## src/rtl/lector_destinos.sv

```systemverilog
// Drain side of the interconnect: arbitrates pops between destination FIFOs D0/D1,
// captures returned words two clocks later and checks each word's destination bit.
module lector_destinos #(
  parameter int DATA_W = 6,
  parameter int CNT_W  = 8,
  parameter int BURST  = 4
) (
  input  logic              clk,
  input  logic              reset,
  input  logic              enable,
  input  logic              init,
  input  logic              empty_d0,
  input  logic              empty_d1,
  input  logic              almost_empty_d0,
  input  logic              almost_empty_d1,
  input  logic [DATA_W-1:0] data_out0,
  input  logic [DATA_W-1:0] data_out1,
  output logic              pop_D0,
  output logic              pop_D1,
  output logic [DATA_W-1:0] data_rx,
  output logic              valid_rx,
  output logic              src_rx,
  output logic [CNT_W-1:0]  count_d0,
  output logic [CNT_W-1:0]  count_d1,
  output logic [CNT_W-1:0]  err_count,
  output logic              dest_error
);

  localparam int BW = $clog2(BURST + 1);

  typedef enum logic [1:0] {IDLE, SERVE0, SERVE1} state_t;

  state_t          state, state_n;
  logic            last_served, last_n;
  logic [BW-1:0]   burst_cnt, burst_n;
  logic            pop0_n, pop1_n;
  logic            elig0, elig1, burst_max;
  logic            tag_vld, tag_src;
  logic [DATA_W-1:0] cap_word;
  logic            mismatch;

  // A pop already in flight consumes one word, so keep popping only above the threshold.
  assign elig0     = !empty_d0 && (!pop_D0 || !almost_empty_d0);
  assign elig1     = !empty_d1 && (!pop_D1 || !almost_empty_d1);
  assign burst_max = (burst_cnt == BW'(BURST));

  always_comb begin
    state_n = state;
    last_n  = last_served;
    burst_n = burst_cnt;
    pop0_n  = 1'b0;
    pop1_n  = 1'b0;
    if (enable) begin
      case (state)
        IDLE: begin
          if (elig0 && (last_served || !elig1)) begin
            state_n = SERVE0; last_n = 1'b0; pop0_n = 1'b1; burst_n = BW'(1);
          end else if (elig1) begin
            state_n = SERVE1; last_n = 1'b1; pop1_n = 1'b1; burst_n = BW'(1);
          end
        end
        SERVE0: begin
          if ((burst_max && !empty_d1) || (!elig0 && elig1)) begin
            state_n = SERVE1; last_n = 1'b1; pop1_n = 1'b1; burst_n = BW'(1);
          end else if (elig0) begin
            pop0_n  = 1'b1;
            burst_n = burst_max ? burst_cnt : burst_cnt + BW'(1);
          end else begin
            state_n = IDLE; burst_n = '0;
          end
        end
        SERVE1: begin
          if ((burst_max && !empty_d0) || (!elig1 && elig0)) begin
            state_n = SERVE0; last_n = 1'b0; pop0_n = 1'b1; burst_n = BW'(1);
          end else if (elig1) begin
            pop1_n  = 1'b1;
            burst_n = burst_max ? burst_cnt : burst_cnt + BW'(1);
          end else begin
            state_n = IDLE; burst_n = '0;
          end
        end
        default: begin
          state_n = IDLE; burst_n = '0;
        end
      endcase
    end
  end

  always_ff @(posedge clk or posedge reset) begin
    if (reset) begin
      state       <= IDLE;
      last_served <= 1'b0;
      burst_cnt   <= '0;
      pop_D0      <= 1'b0;
      pop_D1      <= 1'b0;
    end else begin
      state       <= state_n;
      last_served <= last_n;
      burst_cnt   <= burst_n;
      pop_D0      <= pop0_n;
      pop_D1      <= pop1_n;
    end
  end

  // Tag stage lines up with the FIFO's registered read data one edge after the pop.
  assign cap_word = tag_src ? data_out1 : data_out0;
  assign mismatch = (cap_word[4] != tag_src);

  always_ff @(posedge clk or posedge reset) begin
    if (reset) begin
      tag_vld    <= 1'b0;
      tag_src    <= 1'b0;
      valid_rx   <= 1'b0;
      src_rx     <= 1'b0;
      data_rx    <= '0;
      count_d0   <= '0;
      count_d1   <= '0;
      err_count  <= '0;
      dest_error <= 1'b0;
    end else begin
      tag_vld  <= pop_D0 | pop_D1;
      tag_src  <= pop_D1;
      valid_rx <= tag_vld;
      if (tag_vld) begin
        data_rx <= cap_word;
        src_rx  <= tag_src;
      end
      if (init) begin
        count_d0   <= '0;
        count_d1   <= '0;
        err_count  <= '0;
        dest_error <= 1'b0;
      end else if (tag_vld) begin
        if (!tag_src && count_d0 != '1) count_d0 <= count_d0 + CNT_W'(1);
        if (tag_src && count_d1 != '1)  count_d1 <= count_d1 + CNT_W'(1);
        if (mismatch) begin
          dest_error <= 1'b1;
          if (err_count != '1) err_count <= err_count + CNT_W'(1);
        end
      end
    end
  end

endmodule

```

## config.mk

```make
export PLATFORM = ihp-sg13g2
export DESIGN_NAME = lector_destinos
export DESIGN_NICKNAME = d
export VERILOG_FILES = /design/src/rtl/lector_destinos.sv
export SDC_FILE = /design/constraint.sdc
export NUM_CORES = 1
export LEC_CHECK = 0
export ABC_AREA = 1
export BUFFER_PORTS_ARGS = -buffer_cell sg13g2_buf_2
export CAP_MARGIN = 25
export CORE_UTILIZATION = 40
export DETAILED_ROUTE_END_ITERATION = 6
export GPL_TIMING_DRIVEN = 0
export HOLD_SLACK_MARGIN = 0.08
export PLACE_DENSITY = 0.7
export SETUP_SLACK_MARGIN = 0.5
export SLEW_MARGIN = 20
export SYNTH_ARGS = -nofsm -noshare
export SYNTH_HDL_FRONTEND = slang
export SYNTH_SLANG_ARGS = --single-unit
```

## constraint.sdc

```tcl
create_clock -name clk -period 1.5 [get_ports clk]
set_clock_uncertainty 0.05 [all_clocks]
set_input_delay 0.3 -clock clk [delete_from_list [all_inputs] [get_ports clk]]
set_output_delay 0.3 -clock clk [all_outputs]
set_load 0.02 [all_outputs]
```

# --- Yosys cells after proc, flatten, opt, wreduce, memory -nomap -nowiden ---
# Index checks and enable logic that the tools add are counted.
classes:
  n_bitwise: 1
  n_mux: 46
  add_sub_neg: 4
  eq_ne: 12
  reduce_logical: 37
ops:
  columns: ["cell", "count"]
  rows:
  - ["8-bit two-way mux", 10]
  - ["8-bit by 1-bit adder with 8-bit output (second input constant)", 3]
  - ["8-bit != test (second input constant)", 3]
  - ["3-bit two-way mux", 7]
  - ["1-bit two-way mux", 17]
  - ["2-bit two-way mux", 6]
  - ["2-bit nonzero test", 5]
  - ["1-bit logical AND", 9]
  - ["1-bit zero test", 9]
  - ["3-bit != test (second input constant)", 3]
  - ["1-bit case mux with 3 select lines", 3]
  - ["3-bit case mux with 3 select lines", 1]
  - ["2-bit AND reduction", 4]
  - ["6-bit two-way mux", 1]
  - ["2-bit case mux with 3 select lines", 1]
  - ["1-bit logical OR", 5]
  - ["5-bit AND reduction", 1]
  - ["2-bit != test (second input constant)", 2]
  - ["4-bit AND reduction", 1]
  - ["3-bit by 1-bit adder with 3-bit output (second input constant)", 1]
  - ["3-bit == test (second input constant)", 1]
  - ["3-bit AND reduction", 1]
  - ["3-bit nonzero test", 1]
  - ["2-bit by 1-bit == test with 1-bit output (second input constant)", 1]
  - ["4 further kinds", 4]
word_totals:
  elab_cells: 114
  register_bits: 43

# --- Longest topological paths before layout ---
# Gate-level depths: netlist (run 1).
depth:
  word_depth: 9
  ltp_mapped: 9
  mapped_depth_nobuf: 9

# --- Worst setup path before layout (run 1) ---
# No wires, ideal clock.
synth_timing:
  kind: "reg2reg"
  start: "reg count_d1[0]"
  end: "reg count_d1[0]"
  path_stages_with_launch: 10
  arrival_time_ps: 1036
  setup_slack_ps: 295
  required_ps: 1331
  setup_time_ps: 119
  synth_period_minus_slack_ps: 1205
  cell_sequence: "dfrbpq_1 > nand2_2 > inv_4 > nand3_1 > nor2b_2 > nand2_2 > o21ai_1 > nand2_2 > nand2_1 > nand2_1"
synth_between:
  elab_chain_len: 4
  elab_cells_between_ends: 8
  classes_between: "1 x add/sub; 1 x eq/ne; 3 x mux; 3 x reduce/logical"
synth_lines:
  columns: ["item", "line", "text"]
  rows:
  - ["start: declaration", "24", "output logic [CNT_W-1:0] count_d1,"]
  - ["start signal: assignment", "135", "if (tag_src && count_d1 != '1) count_d1 <= count_d1 + CNT_W'(1);"]
  - ["8-bit by 1-bit adder with 8-bit output or 8-bit != test (tied branches)", "135", null]
  - ["8-bit two-way mux or 1-bit logical AND (tied branches)", "135", null]
  - ["8-bit two-way mux or 2-bit nonzero test (tied branches)", null, null]
  - ["8-bit two-way mux or 2-bit AND reduction (tied branches)", null, null]
# Several ways; a longest one is shown, not always the timed one. The select of a mux whose other input is x is not followed.
# A chain may end at the register's enable or synchronous reset.

# --- Worst setup path after layout (run 1) ---
layout_timing:
  start: "reg count_d1[0]"
  end: "reg count_d1[4]"
# The elaborated chain is that of the path after synthesis.

==> results of run 1 <==
[routing by layer]
layer	routed length [um]	track usage
Metal5	0	0
Metal4	409	0.000255
Metal3	3980	0.106
Metal2	5780	0.194
[cells by family (layout without fill, tap and decap cells)]
| logic type | Yosys count | count (layout) | share of synthesized area |
|---|---|---|---|
| compound gates | 31 | 31 | 0.0712 |
| xor+xnor | 1 | 1 | 0.00354 |
| buf+inv | 33 | 190 | 0.0478 |
| flops | 43 | 43 | 0.514 |
| simple gates | 182 | 182 | 0.364 |
[what timing repair did]
action | CTS | global route
pin swaps | 24 | 26
setup endpoints to repair | 29 | 47
setup buffers | 62 | 14
resized for setup | 42 | 66
[flip-flops by register name, summed over array words and instances, names as in the netlist, 2 cells and up]
name / flops
state: 2
data_rx: 6
count_d0: 8
err_count: 8
count_d1: 8
burst_cnt: 3
[worst min path at each step]
stage	from	to	slack, ns	cells after the start
2_1_floorplan	tag_vld$_DFF_PP0_	valid_rx$_DFF_PP0_	0.16	0
3_3_place_gp	tag_vld$_DFF_PP0_	valid_rx$_DFF_PP0_	0.17	0
3_5_place_dp	tag_vld$_DFF_PP0_	valid_rx$_DFF_PP0_	0.17	0
4_1_cts	enable	pop_D0$_DFF_PP0_	0.19	3
5_1_grt	enable	pop_D1$_DFF_PP0_	0.18	3
6_report	tag_vld$_DFF_PP0_	valid_rx$_DFF_PP0_	0.19	0
[where the power goes]
group / switching, mW / internal [mW] / total [mW]
logic: 0.701 / 0.669 / 1.37
clock network: 0.275 / 0.231 / 0.506
registers: 0.136 / 1.96 / 2.09
total: 1.11 / 2.86 / 3.97
[synth_stat cells, types with 2 or more instances]
cell type / n / area, um^2
o21ai_1: 11 / 99.8
inv_1: 27 / 147
nor3_1: 13 / 118
or2_1: 2 / 18.1
nor2_2: 2 / 21.8
nand4_1: 3 / 32.7
a21oi_1: 17 / 154
nand2b_1: 4 / 36.3
and2_1: 2 / 18.1
a21o_1: 3 / 38.1
nand2_2: 5 / 54.4
nor2_1: 29 / 210
nand3b_1: 2 / 25.4
nor2b_1: 7 / 63.5
buf_1: 3 / 21.8
dfrbpq_1: 43 / 2110
nand3_1: 29 / 263
nand2_1: 81 / 588
[final cells by class]
type	instances	area (um^2)
flip-flops and latches	43	2140
fillers	529	3890
repair buffers	143	1460
clock inverters	5	27.2
plain buffers	4	47.2
multi-input cells	214	2020
inverters	29	191
clock buffers	9	131
[layout by cell type, fill, tap and decap left out]
master / synthesis / layout
a21o_1: 3 / 3
a21oi_1: 17 / 10
a21oi_2: 0 / 7
and2_1: 2 / 2
and3_1: 1 / 1
buf_1: 3 / 65
buf_16: 0 / 1
buf_2: 1 / 62
buf_4: 0 / 11
buf_8: 0 / 17
dfrbpq_1: 43 / 23
dfrbpq_2: 0 / 20
inv_1: 27 / 24
inv_2: 1 / 6
inv_4: 1 / 4
nand2_1: 81 / 53
nand2_2: 5 / 33
nand2b_1: 4 / 4
nand3_1: 29 / 29
nand3b_1: 2 / 2
nand4_1: 3 / 3
nor2_1: 29 / 19
nor2_2: 2 / 12
nor2b_1: 7 / 3
nor2b_2: 1 / 5
nor3_1: 13 / 9
nor3_2: 1 / 5
o21ai_1: 11 / 11
or2_1: 2 / 2
xnor2_1: 1 / 1
[metrics by stage]
stage	area, um^2	util	TNS, ns
2_1_floorplan	4190	-	0
3_3_place_gp	4680	0.472	0
3_5_place_dp	4770	0.482	-0.00573
4_1_cts	5560	0.561	0
5_1_grt	6020	0.608	0
6_report	6020	0.608	0
==> metrics.md, run 1 <==
| Metric | Value |
|---|---|
| Outcome | finished, final reports clean |
| Setup crit start | count_d1[0]$_DFFE_PP0P_ |
| GRT overflow | 0 |
| Buf/Inv on CP | 2 |
| Peak supply drop | 4.96 mV |
| Row cnt | 26 |
| Crit path required time | 1.57 ns |
| Overall Power | 3.97 mW |
| Post-synth top flop | dfrbpq_1 |
| Final Slew Violations | 0 |
| R2R Setup Slk | 0.30 ns |
| Startpoint Class | flip-flop |
| Worst path slowest cell | dfrbpq_2 |
| H-Tree Depth | 3 |
| Largest net degree at the start of global routing | 9 |
| N_taps | 0 |
| Worst path cell trace | nand2_2 -> inv_4 -> nand3_1 -> nor2b_2 -> nand2_2 -> o21ai_1 -> buf_2 -> nand2_2 -> nand2_2 -> nand2_2 |
| Fin crit period | 1.20 ns |
| Final wirelength | 10.2 mm |
| Hpwl dp | 6.45 mm |
| Synth Area per Inst | 14.1 um^2 |
| Synth Instances | 290 |
| Sequential area share after synthesis | 0.514 |
| Ant diodes | 0 |
| First-pass GRT wire length | 14.8 mm |
| IO buf count | 54 |
| Reg2reg end | count_d1[4]$_DFFE_PP0P_ |
| Maxcap violations | 0 |
| Starting density of the core | 0.414 |
| Worst path most repeated cell | nand2_2 |
| I/O Pins | 55 |
| FMAX | 0.830 GHz |
| Final setup margin | 0.295 ns |
| Worst-path maximum fanout | 5 |
| RSZ-0062 raised after global routing | true |
| Number of remaining DRC errors | 0 |
| Die width | 136 um |
| Placed Cells incl. Taps | 357 |
| Area Overhead vs Synth | 46.8% |
| Antenna Nets Post-Route | 0 |
| Max-fanout violation count | 0 |
| Pre-antenna DRT Iters | 4 |
| TritonCTS buffer count | 9 |
| Fin crit share | 0.803 |
| Share of layout cells above drive strength 1 | 0.409 |
| Place WS | -0.00418 ns |
| Hold Vio Cnt, Final | 0 |
| RR Startpoint | count_d1[0]$_DFFE_PP0P_ |
| CTS Hold Bufs | 0 |
| Hold_ws | 0.192 ns |
| Worst slew margin | 0.903 |
| Post-layout net count | 464 |
| Crit end category | flip-flop |
| Non-Filler Instances | 447 |
| Reg clk slew, reported paths | 0.05 ns |
| Flops & latches, synth | 43 |
| Critical Path End | count_d1[4]$_DFFE_PP0P_ |
| Pwr/cell area | 660 nW/um^2 |
| Cell Area, Synth | 4100 um^2 |
| DR WL/cell | 22.8 um |
| DIE AREA | 18600 um^2 |
| Critical Path AT | 1.27 ns |
| Vias in the first global route | 2383 |
| Initial antenna violation count | 0 |
| Vias | 2459 |
| Clock buffer depth | 2 |
| Hold Path Class | reg -> reg |
| Leak Pwr | 286 nW |
| Die H | 136 um |
| Clk Tree Root Cell | buf_4 |
| Clock Latency Late Sink | 0.23 ns |
| Worst path depth | 10 |
| Max incr delay on CP | 0.20 ns |
| Synth cell types | 25 |
| Cells on worst reg2reg path | 10 |
| CTS tree | built |
| Setup-failing EPs final | 0 |
| Core footprint | 9910 um^2 |
| Least-Margin Pin Slew | 0.244 ns |
| DRT iter0 DRCs | 218 |
| Clock sinks | 43 |
| CP delay by family, top | simple AND/OR/NAND/NOR gates |
| Syn_nets | 310 |
| Synthesis warning total | 1 |
| Gr usage total | 0.0724 |
| Final GP Congestion | 0.475 |
| Crit Path Class | reg -> reg |
| Vias/cell | 5.50 |
Power figures use the tool's default switching activity.
==> inputs of run 2 (changes only) <==
==> constraint.sdc (replaced) <==
create_clock -name clk -period 1.13 [get_ports clk]
set_clock_uncertainty 0.05 [all_clocks]
set_input_delay 0.226 -clock clk [delete_from_list [all_inputs] [get_ports clk]]
set_output_delay 0.226 -clock clk [all_outputs]
set_load 0.02 [all_outputs]
==> run 2 against run 1 <==
The run now ends with setup timing unresolved; maximum frequency decreased by 4.0%; flip-flop and latch count is the same; non-clock buffer count up 24; setup slack worse by 0.42 ns; highest routed layer is now Metal5.
==> metrics.md, run 2 (synthesis results as in run 1) <==
| Metric | Value |
|---|---|
| Pwr/cell area | 859 nW/um^2 (+30%) |
| Starting density of the core | 0.414 (unchanged) |
| First-pass GRT wire length | 15.8 mm (+6.5%) |
| Final GP Congestion | 0.468 (-1.4%) |
| Vias | 2593 (+5.4%) |
| Least-Margin Pin Slew | 0.201 ns (-0.0437 ns) |
| CTS Hold Bufs | 0 (unchanged) |
| I/O Pins | 55 (unchanged) |
| Fill cells | 418 (-21%) |
| Max incr delay on CP | 0.20 ns (about the same) |
| Critical Path AT | 1.32 ns (+0.05 ns) |
| Worst-path maximum fanout | 5 (unchanged) |
| Number of remaining DRC errors | 0 (unchanged) |
| Leak Pwr | 256 nW (-10%) |
| Fin crit period | 1.25 ns (+0.0497 ns) |
| Worst slew margin | 0.920 (+0.0174) |
| Hold Path Class | in -> reg |
| Final wirelength | 11.1 mm (+9.3%) |
| Final setup margin | -0.124 ns (-0.420 ns) |
| DRT iter0 DRCs | 260 (+19%) |
| CTS tree | built |
| Worst path most repeated cell | nand2_2 |
| Max-fanout violation count | 0 (unchanged) |
| Vias/cell | 5.49 (-0.14%) |
| Area Overhead vs Synth | 73.5% |
| Clk Tree Root Cell | buf_4 |
| Setup-failing EPs final | 15 (+15) |
| Largest regs | count_d0 x8, count_d1 x8, err_count x8 |
| Core footprint | 9910 um^2 (unchanged) |
| Setup TNS | -1.17 ns (-1.17 ns) |
| Most common cell after layout, fill and taps aside | buf_1 |
| Hold_ws | 0.129 ns (-0.0627 ns) |
| TritonCTS buffer count | 9 (unchanged) |
| DR WL/cell | 23.6 um (+3.5%) |
| Worst path cell trace | nand2_2 -> inv_4 -> nand3_1 -> nor2b_2 -> nand2_2 -> o21ai_1 -> buf_2 -> nand2_2 -> nand2_2 -> nand2_2 |
| Clock Latency Late Sink | 0.23 ns (about the same) |
| Final Slew Violations | 0 (unchanged) |
| Clock sinks | 43 (unchanged) |
| Outcome | finished with violations |
| Clock buffer depth | 2 (unchanged) |
| Hold Vio Cnt, Final | 0 (unchanged) |
| Pre-antenna DRT Iters | 4 (unchanged) |
| Crit path required time | 1.19 ns (-0.38 ns) |
| Initial antenna violation count | 0 (unchanged) |
| Die H | 136 um (unchanged) |
| Fin crit share | 1.11 (+0.307) |
| Gr usage total | 0.0771 (+0.00466) |
| DIE AREA | 18600 um^2 (unchanged) |
| Row cnt | 26 (unchanged) |
| Share of layout cells above drive strength 1 | 0.517 (+0.108) |
| Violated checks | setup timing |
| Die width | 136 um (unchanged) |
| Final Cell Area | 7110 um^2 (+18%) |
| Hpwl dp | 6.53 mm (+1.3%) |
| Largest net degree at the start of global routing | 9 (unchanged) |
| GRT overflow | 0 (unchanged) |
| Worst path slowest cell | dfrbpq_2 |
| Sequential Area | 2180 um^2 (+1.5%) |
| Crit end category | flip-flop |
| Ant diodes | 0 (unchanged) |
| H-Tree Depth | 3 (unchanged) |
| Peak supply drop | 9.92 mV (+100%) |
| RSZ-0062 raised after global routing | true |
| Commonest cells after routing, fill and taps aside | 65 x buf_1, 51 x buf_8, 45 x nand2_1 |
| Reg clk slew, reported paths | 0.05 ns (about the same) |
| Placed inst area | 4840 um^2 (+1.3%) |
| Startpoint Class | flip-flop |
| IO buf count | 54 (unchanged) |
| Multi-input logic area | 2090 um^2 (+3.7%) |
| Crit Path Class | reg -> reg |
| N_taps | 0 (unchanged) |
| Antenna Nets Post-Route | 0 (unchanged) |
| FMAX | 0.797 GHz (-4.0%) |
| Vias in the first global route | 2471 (+3.7%) |
| Maxcap violations | 0 (unchanged) |
| Post-layout net count | 488 (+5.2%) |
==> run 2: cell types whose count changed in the layout (fill, tap and decap cells not counted), moves of 7 or more <==
cell,delta
buf_2,-19
nand2_2,+8
dfrbpq_2,+18
dfrbpq_1,-18
buf_16,+7
buf_8,+34
nand2_1,-8
==> run 2: path summary, 6_finish.rpt <==
path / from / slack (ns) / endpoint / depth (start not counted)
worst max-delay path: count_d1[1]$_DFFE_PP0P_ / -0.12 / count_d1[4]$_DFFE_PP0P_ / 10
worst min-delay path: data_out0[5] / 0.13 / data_rx[5]$_DFFE_PP0P_ / 3
worst max register to register: count_d1[1]$_DFFE_PP0P_ / -0.12 / count_d1[4]$_DFFE_PP0P_ / 10
worst min register to register: tag_vld$_DFF_PP0_ / 0.19 / valid_rx$_DFF_PP0_ / 0
max in group asynchronous: reset / 0.52 / data_rx[1]$_DFFE_PP0P_ / 4
min in group asynchronous: reset / 0.29 / err_count[4]$_DFFE_PP0P_ / 3
==> run 2: metal layers <==
metal / routed length (um) / vias to the layer above / global-route usage
Metal2: 6380 / 1156 / 0.213
Metal5: 39 / - / 0
Metal3: 4090 / 100 / 0.108
Metal1: - / 1335 / -
Metal4: 615 / 2 / 0
==> run 2: power by group <==
part	switching (mW)	internal, mW	total (mW)
Combinational	1.07	1.52	2.60
Sequential	0.211	2.63	2.84
Clock	0.363	0.316	0.680
==> run 2: worst max-delay path: cells and delay by family, from the launching register on <==
kind	cells	cell delay (ns)
and+or+nand+nor	7	0.58
AOI/OAI and AO/OA	1	0.16
DFF	1	0.20
buffers and inverters	2	0.16
==> run 2: metrics by stage <==
step | std cells | util | total power [mW] | setup slack (ns)
detailed placement | 357 | 0.488 | 4.02 | -0.410
global route | 472 | 0.718 | 6.39 | -0.219
global placement | 344 | 0.479 | 3.95 | -0.180
CTS | 438 | 0.642 | 5.51 | 0.0164
finish | 472 | 0.718 | 6.11 | -0.124
floorplan | 290 | - | 3.57 | -0.0353
==> run 2: what timing repair did <==
item / CTS / global route
resized for setup: 127 / 76
setup buffers: 66 / 34
endpoints found under the setup margin: 107 / 81
pin swaps: 26 / 28
cloned: 0 / 0
==> run 2: final cells by class <==
cell class / count / share of cell area
buffer: 4 / 0.00638
clock buffer: 10 / 0.0194
clock inverter: 5 / 0.00383
inverter: 29 / 0.0265
multi-input combinational: 214 / 0.294
sequential: 43 / 0.306
timing repair buffer: 167 / 0.344
==> inputs of run 3 (changes only) <==
--- a/config.mk
+++ b/config.mk
@@ -12,7 +12,7 @@
 export DETAILED_ROUTE_END_ITERATION = 6
 export GPL_TIMING_DRIVEN = 0
 export HOLD_SLACK_MARGIN = 0.08
-export PLACE_DENSITY = 0.7
+export PLACE_DENSITY = 0.66
 export SETUP_SLACK_MARGIN = 0.5
 export SLEW_MARGIN = 20
 export SYNTH_ARGS = -nofsm -noshare
==> run 3 against run 2 <==
The run still ends with setup timing unresolved; power down 0.85%; sequential share of layout area up 0.094 points; register-to-register slack better by 0.03 ns; first-iteration DRC count down 23%; setup slack better by 0.026 ns; combinational power down 2%; clock power up 2%; critical path depth unchanged; critical endpoint is now count_d1[3]$_DFFE_PP0P_; largest cell class unchanged.
==> metrics.md, run 3 (synthesis results as in run 1) <==
| Metric | Value |
|---|---|
| Final Slew Violations | 0 (unchanged) |
| Clock Latency Late Sink | 0.23 ns (about the same) |
| Violated checks | setup timing |
| DRT iter0 DRCs | 201 (-23%) |
| Commonest cells after routing, fill and taps aside | 71 x buf_1, 48 x buf_2, 46 x nand2_2 |
| Largest net degree at the start of global routing | 9 (unchanged) |
| TritonCTS buffer count | 9 (unchanged) |
| Final GP Congestion | 0.465 (-0.68%) |
| Starting density of the core | 0.414 (unchanged) |
| Clock buffer depth | 2 (unchanged) |
| Max incr delay on CP | 0.21 ns (about the same) |
| Row cnt | 26 (unchanged) |
| Pre-antenna DRT Iters | 5 (+1) |
| Crit Path Class | reg -> reg |
| Die H | 136 um (unchanged) |
| Area Overhead vs Synth | 73.0% |
| N_taps | 0 (unchanged) |
| Worst path slowest cell | dfrbpq_2 |
| Core footprint | 9910 um^2 (unchanged) |
| Gr usage total | 0.0773 (+0.000166) |
| IO buf count | 54 (unchanged) |
| Antenna Nets Post-Route | 0 (unchanged) |
| Least-Margin Pin Slew | 0.215 ns (+0.0143 ns) |
| Post-layout net count | 490 (+0.41%) |
| Vias/cell | 5.59 (+1.7%) |
| Final setup margin | -0.0983 ns (+0.0260 ns) |
| Final wirelength | 11.1 mm (-0.31%) |
| Initial antenna violation count | 0 (unchanged) |
| H-Tree Depth | 3 (unchanged) |
| Ant diodes | 0 (unchanged) |
| Peak supply drop | 12.8 mV (+29%) |
| Vias in the first global route | 2548 (+3.1%) |
| Max-fanout violation count | 0 (unchanged) |
| Startpoint Class | flip-flop |
| Fin crit period | 1.23 ns (-0.0260 ns) |
| Hold Path Class | in -> reg |
| I/O Pins | 55 (unchanged) |
| Place WS | -0.352 ns (+0.0578 ns) |
| FMAX | 0.814 GHz (+2.1%) |
| Die width | 136 um (unchanged) |
| Hold Vio Cnt, Final | 0 (unchanged) |
| Leak Pwr | 260 nW (+1.5%) |
| Hpwl dp | 6.36 mm (-2.6%) |
| Fin crit share | 1.09 (-0.0230) |
| Pwr/cell area | 854 nW/um^2 (-0.55%) |
| Placed inst area | 4840 um^2 (unchanged) |
| Crit path required time | 1.19 ns (about the same) |
| DR WL/cell | 23.4 um (-0.73%) |
| Worst path cell trace | nand2_2 -> inv_4 -> nand3_1 -> nor2b_2 -> nand2_2 -> o21ai_1 -> buf_2 -> buf_1 -> nand3_1 -> nand2_1 |
| Buf/Inv on CP | 3 (+1) |
| Most common cell after layout, fill and taps aside | buf_1 |
| Largest regs | count_d0 x8, count_d1 x8, err_count x8 |
| Setup-failing EPs final | 8 (-7) |
| CTS tree | built |
| Vias | 2649 (+2.2%) |
| Number of remaining DRC errors | 0 (unchanged) |
| CTS Hold Bufs | 0 (unchanged) |
| Reg clk slew, reported paths | 0.05 ns (about the same) |
| Maxcap violations | 0 (unchanged) |
| Critical Path AT | 1.29 ns (-0.03 ns) |
| DIE AREA | 18600 um^2 (unchanged) |
| Crit end category | flip-flop |
| Share of layout cells above drive strength 1 | 0.519 (+0.00204) |
| First-pass GRT wire length | 16.2 mm (+2.4%) |
| Worst-path maximum fanout | 5 (unchanged) |
| Clock sinks | 43 (unchanged) |
| CP delay by family, top | simple AND/OR/NAND/NOR gates |
| RSZ-0062 raised after global routing | true |
| Final Cell Area | 7090 um^2 (-0.31%) |
| Outcome | finished with violations |
| GRT overflow | 0 (unchanged) |
| Worst slew margin | 0.914 (-0.00572) |
| Clk Tree Root Cell | buf_4 |
[run 3: cell types whose count changed in the layout (fill, tap and decap cells not counted), moves of 2 or more]
cell / before / now
buf_8: 51 / 41
buf_1: 65 / 71
buf_2: 43 / 48
nand2_1: 45 / 40
nand2_2: 41 / 46
buf_16: 8 / 11
buf_4: 14 / 12
[run 3: cell type report]
class | count | area, um^2
sequential | 43 | 2180
buffer | 4 | 45.4
inverter | 29 | 191
fill | 408 | 2810
timing repair buffer | 169 | 2410
multi-input combinational | 214 | 2110
clock inverter | 5 | 27.2
clock buffer | 10 | 138
[run 3: power by group]
group | total, mW | switching, mW | internal (mW)
combinational | 2.54 | 1.06 | 1.48
sequential | 2.82 | 0.194 | 2.63
clock | 0.696 | 0.379 | 0.317
[run 3: through the flow]
stage	power, mW	std cells	hold WS, ns	util	TNS, ns
after floorplan	3.57	290	0.162	-	-0.176
after detailed placement	4.01	357	0.166	0.488	-6.15
after CTS	5.48	447	0.116	0.644	0
final	6.06	474	0.125	0.716	-0.482
after global placement	3.96	344	0.166	0.479	-2.72
after global routing	6.35	474	0.106	0.716	-1.37
[run 3: final timing paths]
| path | start | endpoint | slack (ns) | cells after the start |
|---|---|---|---|---|
| hold reg to reg | tag_vld$_DFF_PP0_ | valid_rx$_DFF_PP0_ | 0.19 | 0 |
| hold / removal | data_out0[5] | data_rx[5]$_DFFE_PP0P_ | 0.13 | 3 |
| min in group asynchronous | reset | state[1]$_DFFE_PP0P_ | 0.27 | 3 |
| setup / recovery | count_d1[0]$_DFFE_PP0P_ | count_d1[3]$_DFFE_PP0P_ | -0.1 | 10 |
| max in group asynchronous | reset | tag_src$_DFF_PP0_ | 0.50 | 5 |
| setup reg to reg | count_d1[0]$_DFFE_PP0P_ | count_d1[3]$_DFFE_PP0P_ | -0.1 | 10 |
[run 3: timing repair]
action / 4_1_cts / 5_1_grt
pin swaps: 31 / 26
setup buffers: 75 / 27
resized for setup: 124 / 71
endpoints found under the setup margin: 106 / 75
[run 3: worst reg2reg max path, stage by stage, from the launching register on]
cell,delay (ns)
dfrbpq_2,0.21
nand2_2,0.07
inv_4,0.03
nand3_1,0.10
nor2b_2,0.12
nand2_2,0.09
o21ai_1,0.09
buf_2,0.13
buf_1,0.11
nand3_1,0.08
nand2_1,0.05
[run 3: per-layer routing]
layer / vias to the layer above / wire (um) / track usage
Metal2: 1231 / 6570 / 0.221
Metal1: 1335 / - / -
Metal3: 83 / 3950 / 0.100
Metal5: - / 0 / 0
Metal4: 0 / 562 / 0.00204
